### config.mk
export PLATFORM = asap7
export DESIGN_NAME = muldiv_unit
export DESIGN_NICKNAME = d
export VERILOG_FILES = /design/src/rtl/muldiv_unit.sv
export SDC_FILE = /design/constraint.sdc
export NUM_CORES = 1
export LEC_CHECK = 0
export ABC_AREA = 1
export BUFFER_PORTS_ARGS = -buffer_cell BUFx2_ASAP7_75t_R
export CAP_MARGIN = 10
export CORE_MARGIN = 1
export CORE_UTILIZATION = 50
export CORNER = TC
export DETAILED_ROUTE_END_ITERATION = 8
export GPL_TIMING_DRIVEN = 0
export PLACE_DENSITY = 0.69
export SETUP_SLACK_MARGIN = 10.0
export SLEW_MARGIN = 15
export SYNTH_ARGS = -nofsm -noshare
export SYNTH_HDL_FRONTEND = slang
export SYNTH_SLANG_ARGS = --single-unit
### constraint.sdc
# times in ps, capacitances in fF
create_clock -name clk -period 1900 [get_ports clk]
set_input_delay 380 -clock clk [delete_from_list [all_inputs] [get_ports clk]]
set_output_delay 380 -clock clk [all_outputs]
set_load 2 [all_outputs]
### src/rtl/muldiv_unit.sv
// Iterative RV32M multiply/divide unit.
// One operation at a time: radix-2 shift-add multiply or restoring divide,
// XLEN iteration cycles each. Divide-by-zero and signed overflow skip the
// iterations and finish one cycle after accept. flush aborts silently.
module muldiv_unit #(
    parameter int XLEN = 32
) (
    input  logic            clk,
    input  logic            rstn,
    input  logic            start,
    input  logic [2:0]      funct3,
    input  logic [XLEN-1:0] op_a,
    input  logic [XLEN-1:0] op_b,
    input  logic            flush,
    output logic            busy,
    output logic            done,
    output logic [XLEN-1:0] result
);

    localparam int CW = $clog2(XLEN);

    typedef enum logic [1:0] {IDLE, MUL, DIV, DONE} state_t;

    state_t          state_reg, state_next;
    logic [CW-1:0]   count_reg, count_next;
    // hi/lo: product halves while multiplying, remainder/quotient while dividing
    logic [XLEN-1:0] hi_reg, hi_next, lo_reg, lo_next;
    // multiplicand magnitude or divisor
    logic [XLEN-1:0] opnd_reg, opnd_next;
    logic [XLEN-1:0] result_reg, result_next;
    logic [1:0]      op_reg, op_next;
    logic            neg_reg, neg_next, rneg_reg, rneg_next;

    // accept-time decode
    logic            accept, is_div, a_signed, b_signed, a_neg, b_neg;
    logic            div_zero, div_ovf, fast;
    logic [XLEN-1:0] mag_a, mag_b, min_neg, fast_res;

    assign min_neg  = {1'b1, {(XLEN-1){1'b0}}};
    assign accept   = (state_reg == IDLE) & start & ~flush;
    assign is_div   = funct3[2];
    assign a_signed = (funct3[1:0] != 2'b11) & ~(is_div & funct3[0]);
    assign b_signed = is_div ? ~funct3[0] : ~funct3[1];
    assign a_neg    = a_signed & op_a[XLEN-1];
    assign b_neg    = b_signed & op_b[XLEN-1];
    assign mag_a    = a_neg ? -op_a : op_a;
    assign mag_b    = b_neg ? -op_b : op_b;
    assign div_zero = (op_b == '0);
    assign div_ovf  = ~funct3[0] & (op_a == min_neg) & (&op_b);
    assign fast     = is_div & (div_zero | div_ovf);
    assign fast_res = div_zero ? (funct3[1] ? op_a : '1)
                               : (funct3[1] ? '0 : min_neg);

    // one iteration step and the sign-corrected final result
    logic [XLEN:0]     add_sum, shifted, diff;
    logic [XLEN-1:0]   iter_hi, iter_lo, fin_res, quo_fin, rem_fin;
    logic [2*XLEN-1:0] prod, prod_fin;

    // datapath: shift-add step, restoring-divide step, final result select
    always_comb begin
        add_sum  = {1'b0, hi_reg} + (lo_reg[0] ? {1'b0, opnd_reg} : '0);
        shifted  = {hi_reg, lo_reg[XLEN-1]};
        diff     = shifted - {1'b0, opnd_reg};
        iter_hi  = hi_reg;
        iter_lo  = lo_reg;
        if (state_reg == MUL) begin
            iter_hi = add_sum[XLEN:1];
            iter_lo = {add_sum[0], lo_reg[XLEN-1:1]};
        end else if (!diff[XLEN]) begin
            iter_hi = diff[XLEN-1:0];
            iter_lo = {lo_reg[XLEN-2:0], 1'b1};
        end else begin
            iter_hi = shifted[XLEN-1:0];
            iter_lo = {lo_reg[XLEN-2:0], 1'b0};
        end
        prod     = {iter_hi, iter_lo};
        prod_fin = neg_reg ? -prod : prod;
        quo_fin  = neg_reg ? -iter_lo : iter_lo;
        rem_fin  = rneg_reg ? -iter_hi : iter_hi;
        if (state_reg == MUL)
            fin_res = (op_reg == 2'b00) ? prod_fin[XLEN-1:0] : prod_fin[2*XLEN-1:XLEN];
        else
            fin_res = op_reg[1] ? rem_fin : quo_fin;
    end

    // next-state and register-update logic; flush overrides everything
    always_comb begin
        state_next  = state_reg;
        count_next  = count_reg;
        hi_next     = hi_reg;
        lo_next     = lo_reg;
        opnd_next   = opnd_reg;
        result_next = result_reg;
        op_next     = op_reg;
        neg_next    = neg_reg;
        rneg_next   = rneg_reg;
        case (state_reg)
            IDLE: begin
                if (accept) begin
                    op_next    = funct3[1:0];
                    count_next = '0;
                    neg_next   = a_neg ^ b_neg;
                    rneg_next  = a_neg;
                    hi_next    = '0;
                    if (fast) begin
                        result_next = fast_res;
                        state_next  = DONE;
                    end else if (is_div) begin
                        lo_next    = mag_a;
                        opnd_next  = mag_b;
                        state_next = DIV;
                    end else begin
                        lo_next    = mag_b;
                        opnd_next  = mag_a;
                        state_next = MUL;
                    end
                end
            end
            MUL, DIV: begin
                hi_next    = iter_hi;
                lo_next    = iter_lo;
                count_next = count_reg + 1'b1;
                if (count_reg == CW'(XLEN-1)) begin
                    result_next = fin_res;
                    state_next  = DONE;
                end
            end
            default: state_next = IDLE;
        endcase
        if (flush) begin
            state_next  = IDLE;
            count_next  = '0;
            result_next = result_reg;
        end
    end

    // state and datapath registers
    always_ff @(posedge clk or negedge rstn) begin
        if (!rstn) begin
            state_reg  <= IDLE;
            count_reg  <= '0;
            hi_reg     <= '0;
            lo_reg     <= '0;
            opnd_reg   <= '0;
            result_reg <= '0;
            op_reg     <= '0;
            neg_reg    <= 1'b0;
            rneg_reg   <= 1'b0;
        end else begin
            state_reg  <= state_next;
            count_reg  <= count_next;
            hi_reg     <= hi_next;
            lo_reg     <= lo_next;
            opnd_reg   <= opnd_next;
            result_reg <= result_next;
            op_reg     <= op_next;
            neg_reg    <= neg_next;
            rneg_reg   <= rneg_next;
        end
    end

    assign busy   = (state_reg == MUL) || (state_reg == DIV);
    assign done   = (state_reg == DONE);
    assign result = result_reg;

endmodule

[Word level (Yosys, flattened, before mapping)]
Index checks and enable logic that the tools add are counted.
Operators by class
  add/subtract/negate cells: 8
  equal/unequal tests: 12
  multiplexer cells: 37
  bitwise logic cells: 16
  reduce and logical (&&, ||, !) cells: 15
Operator list (number)
  32-bit 2-to-1 mux: 22
  32-bit case mux with 2 select lines: 3
  32-bit negation: 4
  64-bit 2-to-1 mux: 1
  64-bit negation: 1
  32-bit by 32-bit adder with 33-bit output: 1
  33-bit by 32-bit subtractor with 33-bit output: 1
  32-bit equality test, second input constant: 1
  32-bit zero test: 1
  32-bit AND reduction: 1
  2-bit 2-to-1 mux: 5
  5-bit 2-to-1 mux: 2
  2-bit != test, second input constant: 5
  5-bit case mux with 2 select lines: 1
  1-bit AND: 9
  2-bit AND reduction: 4
  3-bit != test, second input constant: 2
  3-bit AND reduction: 2
  5-bit by 1-bit adder with 5-bit output, second input constant: 1
  5-bit equality test, second input constant: 1
  1-bit NOT: 5
  5-bit AND reduction: 1
  2-bit equality test, second input constant: 2
  2-bit zero test: 2
  9 further kinds: 10
Word-level totals
  bits in registers: 139
  input port bits: 71
  output and inout port bits: 34
  logic and storage cells: 97

[Longest topological paths before layout]
Gate-level depths: netlist (run 1).
  depth after elaboration: 9
  mapped depth: 26

[Worst setup path before layout (run 1)]
No wires, ideal clock.
  path type: input-to-reg
  start: input op_a[1]
  end: register result_reg[16], in the netlist result[16]
  setup time: 23.9 ps
  arrival time: 869.6 ps
  required time: 1876.1 ps
  slack: 1006.6 ps
  cell stages on the path: 21
  cells stage by stage: NOR2x1 > NAND2x1 > OR3x1 > NOR2x1 > NAND2x1 > OR3x1 > NOR2x1 > AND2x2 > AND3x1 > NAND2x1 > INVx1 > NAND2x1 > NOR3x1 > AND2x2 > AOI21x1 > OAI21x1 > NAND2x1 > BUFx2 > BUFx2 > AND2x2 > AOI21x1
On the way
  word-level cells in the longest chain between the ends: 7
Ends and longest elaborated chain
  start, declared: RTL line 12  | input logic [XLEN-1:0] op_a,
  32-bit equality test: RTL line 49  | assign div_ovf = ~funct3[0] & (op_a == min_neg) & (&op_b);
  1-bit AND (2 in series): RTL line 49
  1-bit bitwise OR: RTL line 50  | assign fast = is_div & (div_zero | div_ovf);
  1-bit AND: RTL line 50
  2-bit != test (no source line)
  5-bit AND reduction (no source line)
  end signal, assigned: RTL line 155  | result_reg <= result_next;
  end, declared: RTL line 30  | logic [XLEN-1:0] result_reg, result_next;
No other way between the ends.
A chain may end at the register's enable or synchronous reset.

[Final worst setup path (run 1)]
  start: input op_a[0]
  end: register result_reg[20], in the netlist result[20]
Same word-level chain as after synthesis.

==> results of run 1 <==
==> Yosys cell counts, types with 35 or more instances <==
library cell             number
AOI21x1_ASAP7_75t_R         299
OR3x1_ASAP7_75t_R            35
NAND2x1_ASAP7_75t_R         331
AND3x1_ASAP7_75t_R           96
AND2x2_ASAP7_75t_R          130
AO21x1_ASAP7_75t_R          262
XOR2x2_ASAP7_75t_R          173
OA21x2_ASAP7_75t_R          113
DFFASRHQNx1_ASAP7_75t_R     139
BUFx2_ASAP7_75t_R            94
XNOR2x2_ASAP7_75t_R          40
INVx1_ASAP7_75t_R           384
NOR2x1_ASAP7_75t_R          394
AO22x1_ASAP7_75t_R           40
OAI21x1_ASAP7_75t_R         251
==> cell type report <==
type                       instances  area [um^2]  share of cell area (%)
multi-input combinational       2342          249                    68.8
buffer                           135         11.3                    3.11
sequential                       139         52.7                    14.5
inverter                         404         18.0                    4.97
clock inverter                    15         4.42                    1.22
tap                              238         6.94                    1.91
timing repair buffer             106         8.50                    2.34
clock buffer                      17         5.31                    1.46
tie                              139         6.08                    1.68
==> worst max-delay path, stage by stage <==
cell,delay [ps]
BUFx2_ASAP7_75t_R,24
NOR2x1_ASAP7_75t_R,19
NAND2x1_ASAP7_75t_R,16
OR3x1_ASAP7_75t_R,38
NOR2x1_ASAP7_75t_R,20
NAND2x1_ASAP7_75t_R,18
OR3x1_ASAP7_75t_R,37
NOR2x1_ASAP7_75t_R,20
AND2x2_ASAP7_75t_R,25
AND3x1_ASAP7_75t_R,36
NAND2x1_ASAP7_75t_R,24
INVx1_ASAP7_75t_R,19
NAND2x1_ASAP7_75t_R,20
NOR3x1_ASAP7_75t_R,31
AND2x2_ASAP7_75t_R,35
AOI21x1_ASAP7_75t_R,14
OAI21x1_ASAP7_75t_R,49
NAND2x1_ASAP7_75t_R,27
BUFx2_ASAP7_75t_R,42
BUFx2_ASAP7_75t_R,41
AND2x2_ASAP7_75t_R,27
AOI21x1_ASAP7_75t_R,12
==> worst min-delay path by stage <==
stage	start	endpoint
detailed placement	result[3]	result[3]
floorplan	result[6]	result[6]
global placement	result[0]	result[0]
CTS	result[3]	result[3]
global route	result[3]	result[3]
finish	result[3]	result[3]
==> layer usage <==
| layer | wire [um] | part of all wire, % | vias up | global-route usage (%) |
|---|---|---|---|---|
| M1 | - | - | 10300 | - |
| M2 | 3590 | 33 | 15700 | 36.5 |
| M3 | 5300 | 48 | 2459 | 34.5 |
| M4 | 1630 | 15 | 318 | 6.99 |
| M5 | 445 | 4.1 | 8 | 4.63 |
| M6 | 4 | 0.036 | 2 | 0 |
| M7 | 0 | 0 | - | 0 |
==> cells in the final DEF, fill, tap and decap left out, types with 6 or more instances in the layout <==
cell / netlist / final
INVx1_ASAP7_75t_R: 384 / 384
NAND3x1_ASAP7_75t_R: 32 / 32
BUFx4f_ASAP7_75t_R: 6 / 6
AND4x1_ASAP7_75t_R: 21 / 21
AOI211x1_ASAP7_75t_R: 8 / 8
NOR3x1_ASAP7_75t_R: 24 / 24
NOR2x1_ASAP7_75t_R: 394 / 394
AND3x1_ASAP7_75t_R: 96 / 96
BUFx3_ASAP7_75t_R: 23 / 23
BUFx6f_ASAP7_75t_R: 7 / 7
XNOR2x2_ASAP7_75t_R: 40 / 40
TIEHIx1_ASAP7_75t_R: 1 / 139
AOI21x1_ASAP7_75t_R: 299 / 299
NAND2x1_ASAP7_75t_R: 331 / 331
NOR2x2_ASAP7_75t_R: 13 / 13
INVx2_ASAP7_75t_R: 15 / 15
OR2x2_ASAP7_75t_R: 15 / 15
NAND2x2_ASAP7_75t_R: 14 / 14
OAI21x1_ASAP7_75t_R: 251 / 251
AOI22x1_ASAP7_75t_R: 11 / 11
XOR2x2_ASAP7_75t_R: 173 / 173
BUFx16f_ASAP7_75t_R: 0 / 16
OAI22x1_ASAP7_75t_R: 13 / 13
OR3x1_ASAP7_75t_R: 35 / 35
AO22x1_ASAP7_75t_R: 40 / 40
AO21x1_ASAP7_75t_R: 262 / 262
OA21x2_ASAP7_75t_R: 113 / 113
DFFASRHQNx1_ASAP7_75t_R: 139 / 139
BUFx2_ASAP7_75t_R: 94 / 197
AND2x2_ASAP7_75t_R: 130 / 130
==> per-stage QoR <==
stage | util, % | cell area [um^2]
6_report | 55.0 | 363
3_5_place_dp | 53.5 | 353
2_1_floorplan | - | 338
4_1_cts | 55.0 | 363
5_1_grt | 55.0 | 363
3_3_place_gp | 53.4 | 352
==> cells by family after synthesis <==
kind of cell,share of synthesized area (%)
xor gates and xnor gates,10.5
and+or+nand+nor,31.4
AOI/OAI and AO/OA,33.2
other,0.0132
adders and majority gates,0.123
buffers and inverters,8.85
DFF,15.9
==> results.md, run 1 <==
- The flow ran to the end, and the final reports show no timing, DRC or antenna violations.
- The critical path starts at op_a[0].
- Setup repair after global routing left no endpoint under its margin.
- The die covers 770 um^2.
- For this run, the number of Yosys warnings is 1.
- During placement, the flow inserted port buffers numbering 104.
- The hold violation count in the final report was 0.
- The number of instances resized during post-cts repair is 0.
- Detailed placement finished with a half-perimeter wire length of 9420 um.
- The share of flip-flops with an asynchronous set or reset after synthesis is 100%.
- The remaining max-slew budget at the tightest pin is 56.1%.
- The antenna diode count is 0.
- Setup slack on the worst reg-to-reg path comes out at 1155 ps.
- Including well taps, the total number of placed cells is 3503.
- Averaged over all synthesized cells, the footprint is 0.110 um^2.
- Excluding fillers, the count of instances in the completed layout stands at 3535.
- The worst-case reg-to-reg path depth is 23.
- For the worst setup path, the data required time is 1962 ps.
- Along the worst hold path, the cell count comes to 1.
- After the first detailed-routing iteration, the DRC count stood at 504.
- The worst clock skew is 13.4 ps.
- The reg-to-reg endpoint is result[15].
- Synthesis inferred 139 register bits.
- The worst endpoint data arrival time is 986 ps.
- The post-route fraction of the period consumed by the critical path is 48.6%.
- The final wirelength is 11000 um.
- The kind of start point of the critical path is an input port.
- Compared with the post-synthesis result, the final layout area differs by 9.41%.
- The worst setup path is of the input port to flip-flop kind.
- Clock-pin slew was measured on the worst setup and hold paths at 14 ps.
- The path category of the worst min-delay check is flip-flop to flip-flop.
- Counting every instance in the synthesized netlist gives 3021.
- The wire length of the first global-routing pass is 15600 um.
- After synthesis, the cell types taking the most area are DFFASRHQNx1_ASAP7_75t_R 16%, AOI21x1_ASAP7_75t_R 11%, NOR2x1_ASAP7_75t_R 10%, OAI21x1_ASAP7_75t_R 8.8%, NAND2x1_ASAP7_75t_R 8.7%.
- The clock tree from TritonCTS is done.
- The horizontal die dimension is 27.7 um.
- Entering global routing, the biggest net connects 54 pins.
- The total clock buffers created by CTS is 17.
- The hold-fix buffer count after cts is 0.
- The commonest register cell after synthesis is DFFASRHQNx1_ASAP7_75t_R.
- The detailed-route vias per instance is 8.15.
- Of all cell types, the one taking the most synthesized area is DFFASRHQNx1_ASAP7_75t_R.
- The number of nets with antenna violations after detailed routing is 0.
- The setup slack of the critical path after layout is 976 ps.
- The number of setup buffers added after CTS is 0.
- Detailed routing inserted a total of 28800 vias.
- The total grt overflow is 0.
- The core region area is 659 um^2.
- Global routing used 16.9% of the available tracks.
- The number of global-route vias before repair came to 25000.
- The share of post-route cells with drive strength above 1 is 24.2%.
- The routability-driven placement congestion ratio is 0.696.
- The final-layout worst hold slack is 58.6 ps.
- The number of H-tree levels is 4.
- The register area share after synthesis is 15.9%.
- The longest clock path from root to sink contains 2 buffers.
- At the end of the flow, the number of nets in the layout was 3357.
- The number of placed I/O pins is 105.
- The critical path ends at result[20].
- In this run the critical register-to-register path is launched from lo_reg[0].
- The number of standard-cell rows in the floorplan is 95.
- The sum of negative setup slack is 0 ps.
- The final-layout fill cell count is 3694.
- The number of max-cap violations is 0.
- After detailed routing, the number of remaining DRC violations is 0.
- The netlist uses 46 different library cells.
- The starting density of the core is 50.3%.
- The clock network latency to the later pin of the worst-skew pair is 90 ps.
- For this run, the top clock speed supported by timing is 1.08 GHz.
- The synthesized design devotes to its leading area cell type 15.9% of total area.
- The minimum clock period is 924 ps.
- After detailed routing, the average wire length per cell comes to 3.10 um.
- The largest fanout on the critical path is 10.
- After synthesis the cells add up to 331 um^2.
- The pre-CTS setup slack is 904 ps.
- The clock root buffer is BUFx8_ASAP7_75t_R.
- The clock sink total is 139.
- For the pin with the worst max-slew slack, the measured transition is 140 ps.
- The die is 27.7 um tall.
- The worst setup path is captured at a flip-flop.
- Before antenna repair, the detailed router went through 6 iterations.
- Setup violations remaining at the end of the flow were counted as 0.
- The final count of pins violating max slew is 0.
Power of run 1 is not shown: default switching activity piles up to over one toggle a cycle in this logic, so the estimate is an artifact.
==> run 2: changes to the inputs <==
--- a/config.mk
+++ b/config.mk
@@ -13,7 +13,7 @@
 export CORNER = TC
 export DETAILED_ROUTE_END_ITERATION = 8
 export GPL_TIMING_DRIVEN = 0
-export PLACE_DENSITY = 0.69
+export PLACE_DENSITY = 0.72
 export SETUP_SLACK_MARGIN = 10.0
 export SLEW_MARGIN = 15
 export SYNTH_ARGS = -nofsm -noshare
==> constraint.sdc (replaced) <==
# times in ps, capacitances in fF
create_clock -name clk -period 766 [get_ports clk]
set_input_delay 153.2 -clock clk [delete_from_list [all_inputs] [get_ports clk]]
set_output_delay 153.2 -clock clk [all_outputs]
set_load 2 [all_outputs]
==> run 2 against run 1 <==
Cell count is 0.17% higher. Critical path depth is 1 higher. Critical endpoint is now result[21]. Design area is 0.12% higher. Via count is 1.3% lower.
==> results.md, run 2 (same netlist as run 1, synthesis figures left out) <==
- The worst setup path is launched from a flip-flop.
- Setup violations remaining at the end of the flow were counted as 0.
- The pre-CTS setup slack is -4.98 ps.
- The total via count after detailed routing is 28400.
- Buffers placed on the I/O ports in this run total 104.
- The setup slack of the critical path after layout is 33.1 ps.
- CTS built an H-tree with a depth of 4.
- The antenna diode count is 0.
- Clock-pin slew was measured on the worst setup and hold paths at 15 ps.
- The count of nets left with antenna violations once routing finished came out at 0.
- The detail-routed net length per standard cell is 3.00 um.
- The initial utilization of the core area, before any placement, comes to 50.3%.
- The total half-perimeter wirelength after legalization and detailed placement is 9050 um.
- The final-layout fill cell count is 3855.
- Entering global routing, the biggest net connects 51 pins.
- Clock tree synthesis found a total of 139 sinks.
- The count of placed standard cells including taps is 3503.
- Measured along the y axis, the die boundary spans 27.7 um.
- The number of standard-cell rows in the floorplan is 95.
- The congestion estimate from routability-driven global placement came to 0.687.
- The final count of pins violating max slew was 0.
- The hold violation count in the final report is 0.
- The required time at the endpoint of the critical path is 829 ps.
- For this run, the top clock speed supported by timing is 1.36 GHz.
- The final wirelength is 10600 um.
- The final critical path takes up 95.7% of the cycle.
- The number of max-cap violations is 0.
- The first global-routing pass estimated 15000 um of wire.
- The number of global-route vias before repair came to 24100.
- The number of clock buffers added by TritonCTS is 17.
- The core region area is 659 um^2.
- In the global route stage, overall resource usage came out at 16.4%.
- The final cell utilization of the core is 55.1%.
- The layout-stage area growth over the synthesis result is 9.54%.
- Between clock sinks in the finished design, the worst skew comes to 11.0 ps.
- The remaining max-slew budget at the tightest pin is 64.3%.
- The library cell used most frequently in the layout, excluding fill and tap cells, is NOR2x1_ASAP7_75t_R.
- The share of post-route cells with drive strength above 1 is 24.3%.
- The worst setup path is captured at a flip-flop.
- The residual DRC count is 0.
- TritonCTS built the clock tree.
- The total grt overflow is 0.
- The minimum clock period is 733 ps.
- The setup path with the least slack is of type flip-flop to flip-flop.
- Data arrives at the worst endpoint at 796 ps.
- For this run, the number of standard cells in the final layout without fillers is 3541.
- Setup repair after global routing left no endpoint under its margin.
- The largest fanout on the critical path is 10.
- The number of nets in the layout is 3363.
- The floorplan step defined a die boundary enclosing 770 um^2.
- In this run the count of I/O pins placed on the die edge is 105.
- The longest clock path from root to sink contains 2 buffers.
- The slew at the pin with the worst max-slew slack is 114 ps.
- Clock latency on the worst-skew pair, taken at its later pin, is 87 ps.
- The flow ran to the end, and the final reports show no timing, DRC or antenna violations.
- In the layout the commonest cells are 394 x NOR2x1_ASAP7_75t_R, 384 x INVx1_ASAP7_75t_R, 331 x NAND2x1_ASAP7_75t_R, 299 x AOI21x1_ASAP7_75t_R, 262 x AO21x1_ASAP7_75t_R.
- After clock tree synthesis, the repair step resized 0 gates.
- The path category of the worst min-delay check is flip-flop to flip-flop.
- The detailed router finished its first iteration with 487 violations.
- The clock root buffer is BUFx8_ASAP7_75t_R.
- The horizontal die dimension is 27.7 um.
- For this run, the detailed router's first-pass iteration total came to 5.
- After detailed routing, the number of vias per cell comes to 8.02.
## run 2: final cells by class
class                   count  area (um^2)  area share [%]
plain buffers             135         11.3            3.11
clock buffers              17         5.31            1.46
clock inverters            15         4.20            1.16
inverters                 404         18.0            4.97
multi-input cells        2342          249            68.7
flip-flops and latches    139         52.7            14.5
well taps                 238         6.94            1.91
tie cells                 139         6.08            1.67
repair buffers            112         9.14            2.52
## run 2: through the flow
step	area, um^2	TNS [ps]	hold slack [ps]
after floorplan	338	0	56.4
after global placement	352	-0.455	58.8
after detailed placement	353	-24.4	59.1
after CTS	362	0	58.9
after global routing	363	0	60.9
final	363	0	58.5
## run 2: worst paths after layout
| kind | end | startpoint | slack, ps | cells after the start |
|---|---|---|---|---|
| worst max-delay path | result[21] | lo_reg[0] | 33 | 23 |
| worst min-delay path | result[3] | result[3] | 59 | 1 |
| worst max register to register | result[21] | lo_reg[0] | 33 | 23 |
| worst min register to register | result[3] | result[3] | 59 | 1 |
| max in group asynchronous | opnd_reg[21] | rstn | 525 | 3 |
| min in group asynchronous | result[3] | rstn | 76 | 1 |
## run 2: critical path, stage by stage (launching register included)
cell and delay (ps):
DFFASRHQNx1_ASAP7_75t_R 55, BUFx3_ASAP7_75t_R 33, INVx1_ASAP7_75t_R 19, BUFx2_ASAP7_75t_R 36, BUFx2_ASAP7_75t_R 50, NAND2x1_ASAP7_75t_R 20, FAx1_ASAP7_75t_R 41, NAND3x1_ASAP7_75t_R 18
AOI21x1_ASAP7_75t_R 34, AOI21x1_ASAP7_75t_R 32, OAI21x1_ASAP7_75t_R 41, NAND2x1_ASAP7_75t_R 14, AND3x1_ASAP7_75t_R 25, AOI21x1_ASAP7_75t_R 41, NOR2x1_ASAP7_75t_R 34, NAND2x1_ASAP7_75t_R 35
INVx1_ASAP7_75t_R 22, NAND2x1_ASAP7_75t_R 25, NOR2x1_ASAP7_75t_R 23, AO21x1_ASAP7_75t_R 28, XOR2x2_ASAP7_75t_R 28, AOI21x1_ASAP7_75t_R 14, OAI21x1_ASAP7_75t_R 16, AOI21x1_ASAP7_75t_R 15
## run 2: timing repair
item,4_1_cts,5_1_grt
setup endpoints to repair,0,5
setup buffers,0,6
hold buffers,0,0
## run 2: per-layer routing
metal / up-vias / global-route usage [%] / wire, um
M7: - / 0 / 4
M6: 4 / 0 / 8
M1: 10300 / - / -
M3: 2338 / 33.4 / 5130
M2: 15500 / 36.0 / 3440
M5: 14 / 4.14 / 388
M4: 267 / 6.41 / 1660
Power of run 2 is left out for the same reason.
==> run 3: changes to the inputs <==
--- a/config.mk
+++ b/config.mk
@@ -9,11 +9,11 @@
 export BUFFER_PORTS_ARGS = -buffer_cell BUFx2_ASAP7_75t_R
 export CAP_MARGIN = 10
 export CORE_MARGIN = 1
-export CORE_UTILIZATION = 50
+export CORE_UTILIZATION = 58
 export CORNER = TC
 export DETAILED_ROUTE_END_ITERATION = 8
 export GPL_TIMING_DRIVEN = 0
-export PLACE_DENSITY = 0.72
+export PLACE_DENSITY = 0.81
 export SETUP_SLACK_MARGIN = 10.0
 export SLEW_MARGIN = 15
 export SYNTH_ARGS = -nofsm -noshare
==> run 3 against run 2 <==
Die area fell by 13%. Wire length fell by 1.6%. Largest cell class unchanged. Design area fell by 0.73%. Hold slack improved by 1.4 ps. Non-clock buffer count fell by 3. First-iteration DRC count rose by 23%. Utilization rose by 8.5 points. Via count rose by 2.5%. Register-to-register slack got worse by 3 ps. Critical path type unchanged. Cell count fell by 1.8%. Clock skew rose by 2.0 ps.
==> results.md, run 3 (same netlist as run 1, synthesis figures left out) <==
- The hold-fix buffer count after cts is 0.
- The startpoint identified for the worst hold timing path is result[2].
- At the worst endpoint, the arrival time is 800 ps.
- TritonCTS built the clock tree.
- The pre-CTS setup slack is 1.65 ps.
- The routability-driven placement congestion ratio is 0.704.
- Compared with the post-synthesis result, the final layout area differs by 8.74%.
- The number of nets with antenna violations after detailed routing is 0.
- Setup repair after global routing left no endpoint under its margin.
- The longest individual stage delay on the worst path is 81 ps.
- The repair_antennas step left the layout with diodes totalling 0.
- The type of destination of the critical path is a flip-flop.
- The wire length of the first global-routing pass is 15000 um.
- The number of standard-cell rows in the floorplan is 88.
- The tightest min-delay check is of the flip-flop to flip-flop type.
- The largest fanout on the critical path is 10.
- The worst setup path is launched from a flip-flop.
- The horizontal die dimension is 25.9 um.
- For this run, the top clock speed supported by timing is 1.36 GHz.
- The total clock buffers created by CTS is 17.
- The worst clock skew is 13.0 ps.
- The slew at the pin with the worst max-slew slack is 135 ps.
- The category of cells accounting for the largest share of critical-path delay is compound AO/OA/AOI/OAI gates.
- The total grt overflow is 0.
- For the worst flop-to-flop path, the logic depth is 23.
- Along the worst hold path, the cell count comes to 1.
- The minimum clock period is 736 ps.
- The length of the first detailed-routing pass in iterations is 7.
- Clock-pin slew was measured on the worst setup and hold paths at 15 ps.
- In this run the critical register-to-register path is captured at result[24].
- The share of post-route cells with drive strength above 1 is 24.2%.
- The die extent in y is 25.9 um.
- The most common cell type on the critical path is OAI21x1_ASAP7_75t_R.
- For this design, the slowest cell found on the critical path is DFFASRHQNx1_ASAP7_75t_R.
- The final count of pins violating max slew is 0.
- Post-CTS repair changed the size of 0 cells.
- The core region is 567 um^2.
- Data on the critical path is required at its endpoint by 830 ps.
- The clock network latency to the later pin of the worst-skew pair is 87 ps.
- During placement, the flow inserted port buffers numbering 104.
- The flow ran to the end, and the final reports show no timing, DRC or antenna violations.
- The most critical setup path has its startpoint at lo_reg[31].
- The internal reg-to-reg setup slack is 30 ps.
- The number of global-route vias before repair was 25400.
- Setup slack closes at 30.2 ps.
- The number of nets in the layout is 3360.
- The kind of critical path is flip-flop to flip-flop.
- The critical register-to-register path startpoint is lo_reg[31].
- The commonest non-fill, non-tap cell in the layout is NOR2x1_ASAP7_75t_R.
- Adding up every negative setup slack in the final design gives 0 ps.
- The worst pin sits at a relative slew slack of 57.9%.
- The wire-length estimate of the detail-placed layout is 8930 um.
- The total via count after detailed routing is 29100.
- The clock passes through at most 2 buffers.
- The clock sink total is 139.
- In the global route stage, overall resource usage came out at 18.4%.
- The first routing iteration left 601 violations.
- The final critical path takes up 96.1% of the cycle.
- Traced cell by cell, the critical path runs through NAND2x1 > INVx1 > FAx1 > INVx1 > NOR2x1 > OAI21x1 > OAI21x1 > AOI21x1 > OAI21x1 > XOR2x2 > BUFx6f > BUFx6f > NOR2x1 > OAI21x1 > NOR3x1 > NAND2x1 > OAI21x1 > NAND2x1 > AOI21x1 > AO21x1 > AOI21x1 > OAI21x1 > AOI21x1.
- In the layout the commonest cells are 394 x NOR2x1_ASAP7_75t_R, 384 x INVx1_ASAP7_75t_R, 331 x NAND2x1_ASAP7_75t_R, 299 x AOI21x1_ASAP7_75t_R, 262 x AO21x1_ASAP7_75t_R.
- The area of the die is 671 um^2.
- Buffers added to address setup during post-CTS repair amount to 0.
- The endpoint of the worst hold-timing path is result[2].
- For this block, the routed nets add up to 10500 um of wire.
- 105 I/O pins were placed.
- The number of max-cap violations is 0.
- Setup violations remaining at the end of the flow were counted as 0.
- Entering global routing, the biggest net connects 58 pins.
- The count of buffering cells on the critical path with inverters included is 4.
- In the routed design, unresolved DRC markers number 0.
- The hold violation count in the final report came to 0.
- CTS placed an instance of BUFx8_ASAP7_75t_R at the clock tree root.
- The H-tree was split into 4 levels.
- The detail-routed net length per standard cell is 3.01 um.
- The starting density of the core is 58.5%.
- Using the TritonRoute via totals, the vias-per-cell ratio works out to 8.38.
==> run 3: changes by cell type in the layout (fill, tap and decap cells not counted) <==
cell / previous run / this run
INVx11_ASAP7_75t_R: 1 / 0
CKINVDCx5p33_ASAP7_75t_R: 4 / 0
INVx8_ASAP7_75t_R: 2 / 3
INVx5_ASAP7_75t_R: 1 / 3
BUFx3_ASAP7_75t_R: 27 / 26
BUFx6f_ASAP7_75t_R: 9 / 7
CKINVDCx8_ASAP7_75t_R: 4 / 6
==> run 3: worst max path at each step <==
stage / to / slack (ps) / cells past startpoint
4_1_cts: result[31] / 32 / 23
3_5_place_dp: result[16] / 2 / 22
6_report: result[24] / 30 / 23
5_1_grt: result[24] / 19 / 23
3_3_place_gp: result[23] / 9 / 22
2_1_floorplan: result[16] / 99 / 21
==> run 3: layout make-up <==
class / count / area (um^2)
Multi-Input combinational cell: 2342 / 249
Tap cell: 176 / 5.13
Clock buffer: 17 / 5.31
Timing Repair Buffer: 109 / 8.76
Clock inverter: 15 / 3.72
Inverter: 404 / 18.0
Sequential cell: 139 / 52.7
Fill cell: 3020 / 207
Tie cell: 139 / 6.08
Buffer: 135 / 11.3
==> run 3: stage by stage <==
step / utilization [%] / instances / cell area (um^2) / hold slack, ps
6_report: 63.6 / 3476 / 360 / 59.9
5_1_grt: 63.6 / 3476 / 360 / 60.4
4_1_cts: 63.5 / 3473 / 360 / 59.1
3_5_place_dp: 61.9 / 3441 / 351 / 59.3
3_3_place_gp: 61.8 / 3439 / 350 / 59.5
2_1_floorplan: - / 3159 / 338 / 56.4
==> run 3: routing by layer <==
metal / GRT usage, % / vias to the layer above / wire (um) / part of all wire (%)
M5: 5.31 / 35 / 441 / 4.2
M7: 0.500 / - / 32 / 0.31
M4: 9.45 / 352 / 1920 / 18
M6: 0.270 / 12 / 28 / 0.27
M2: 37.3 / 15700 / 2980 / 29
M3: 37.5 / 2798 / 5040 / 48
M1: - / 10300 / - / -
Power of run 3 is left out for the same reason.
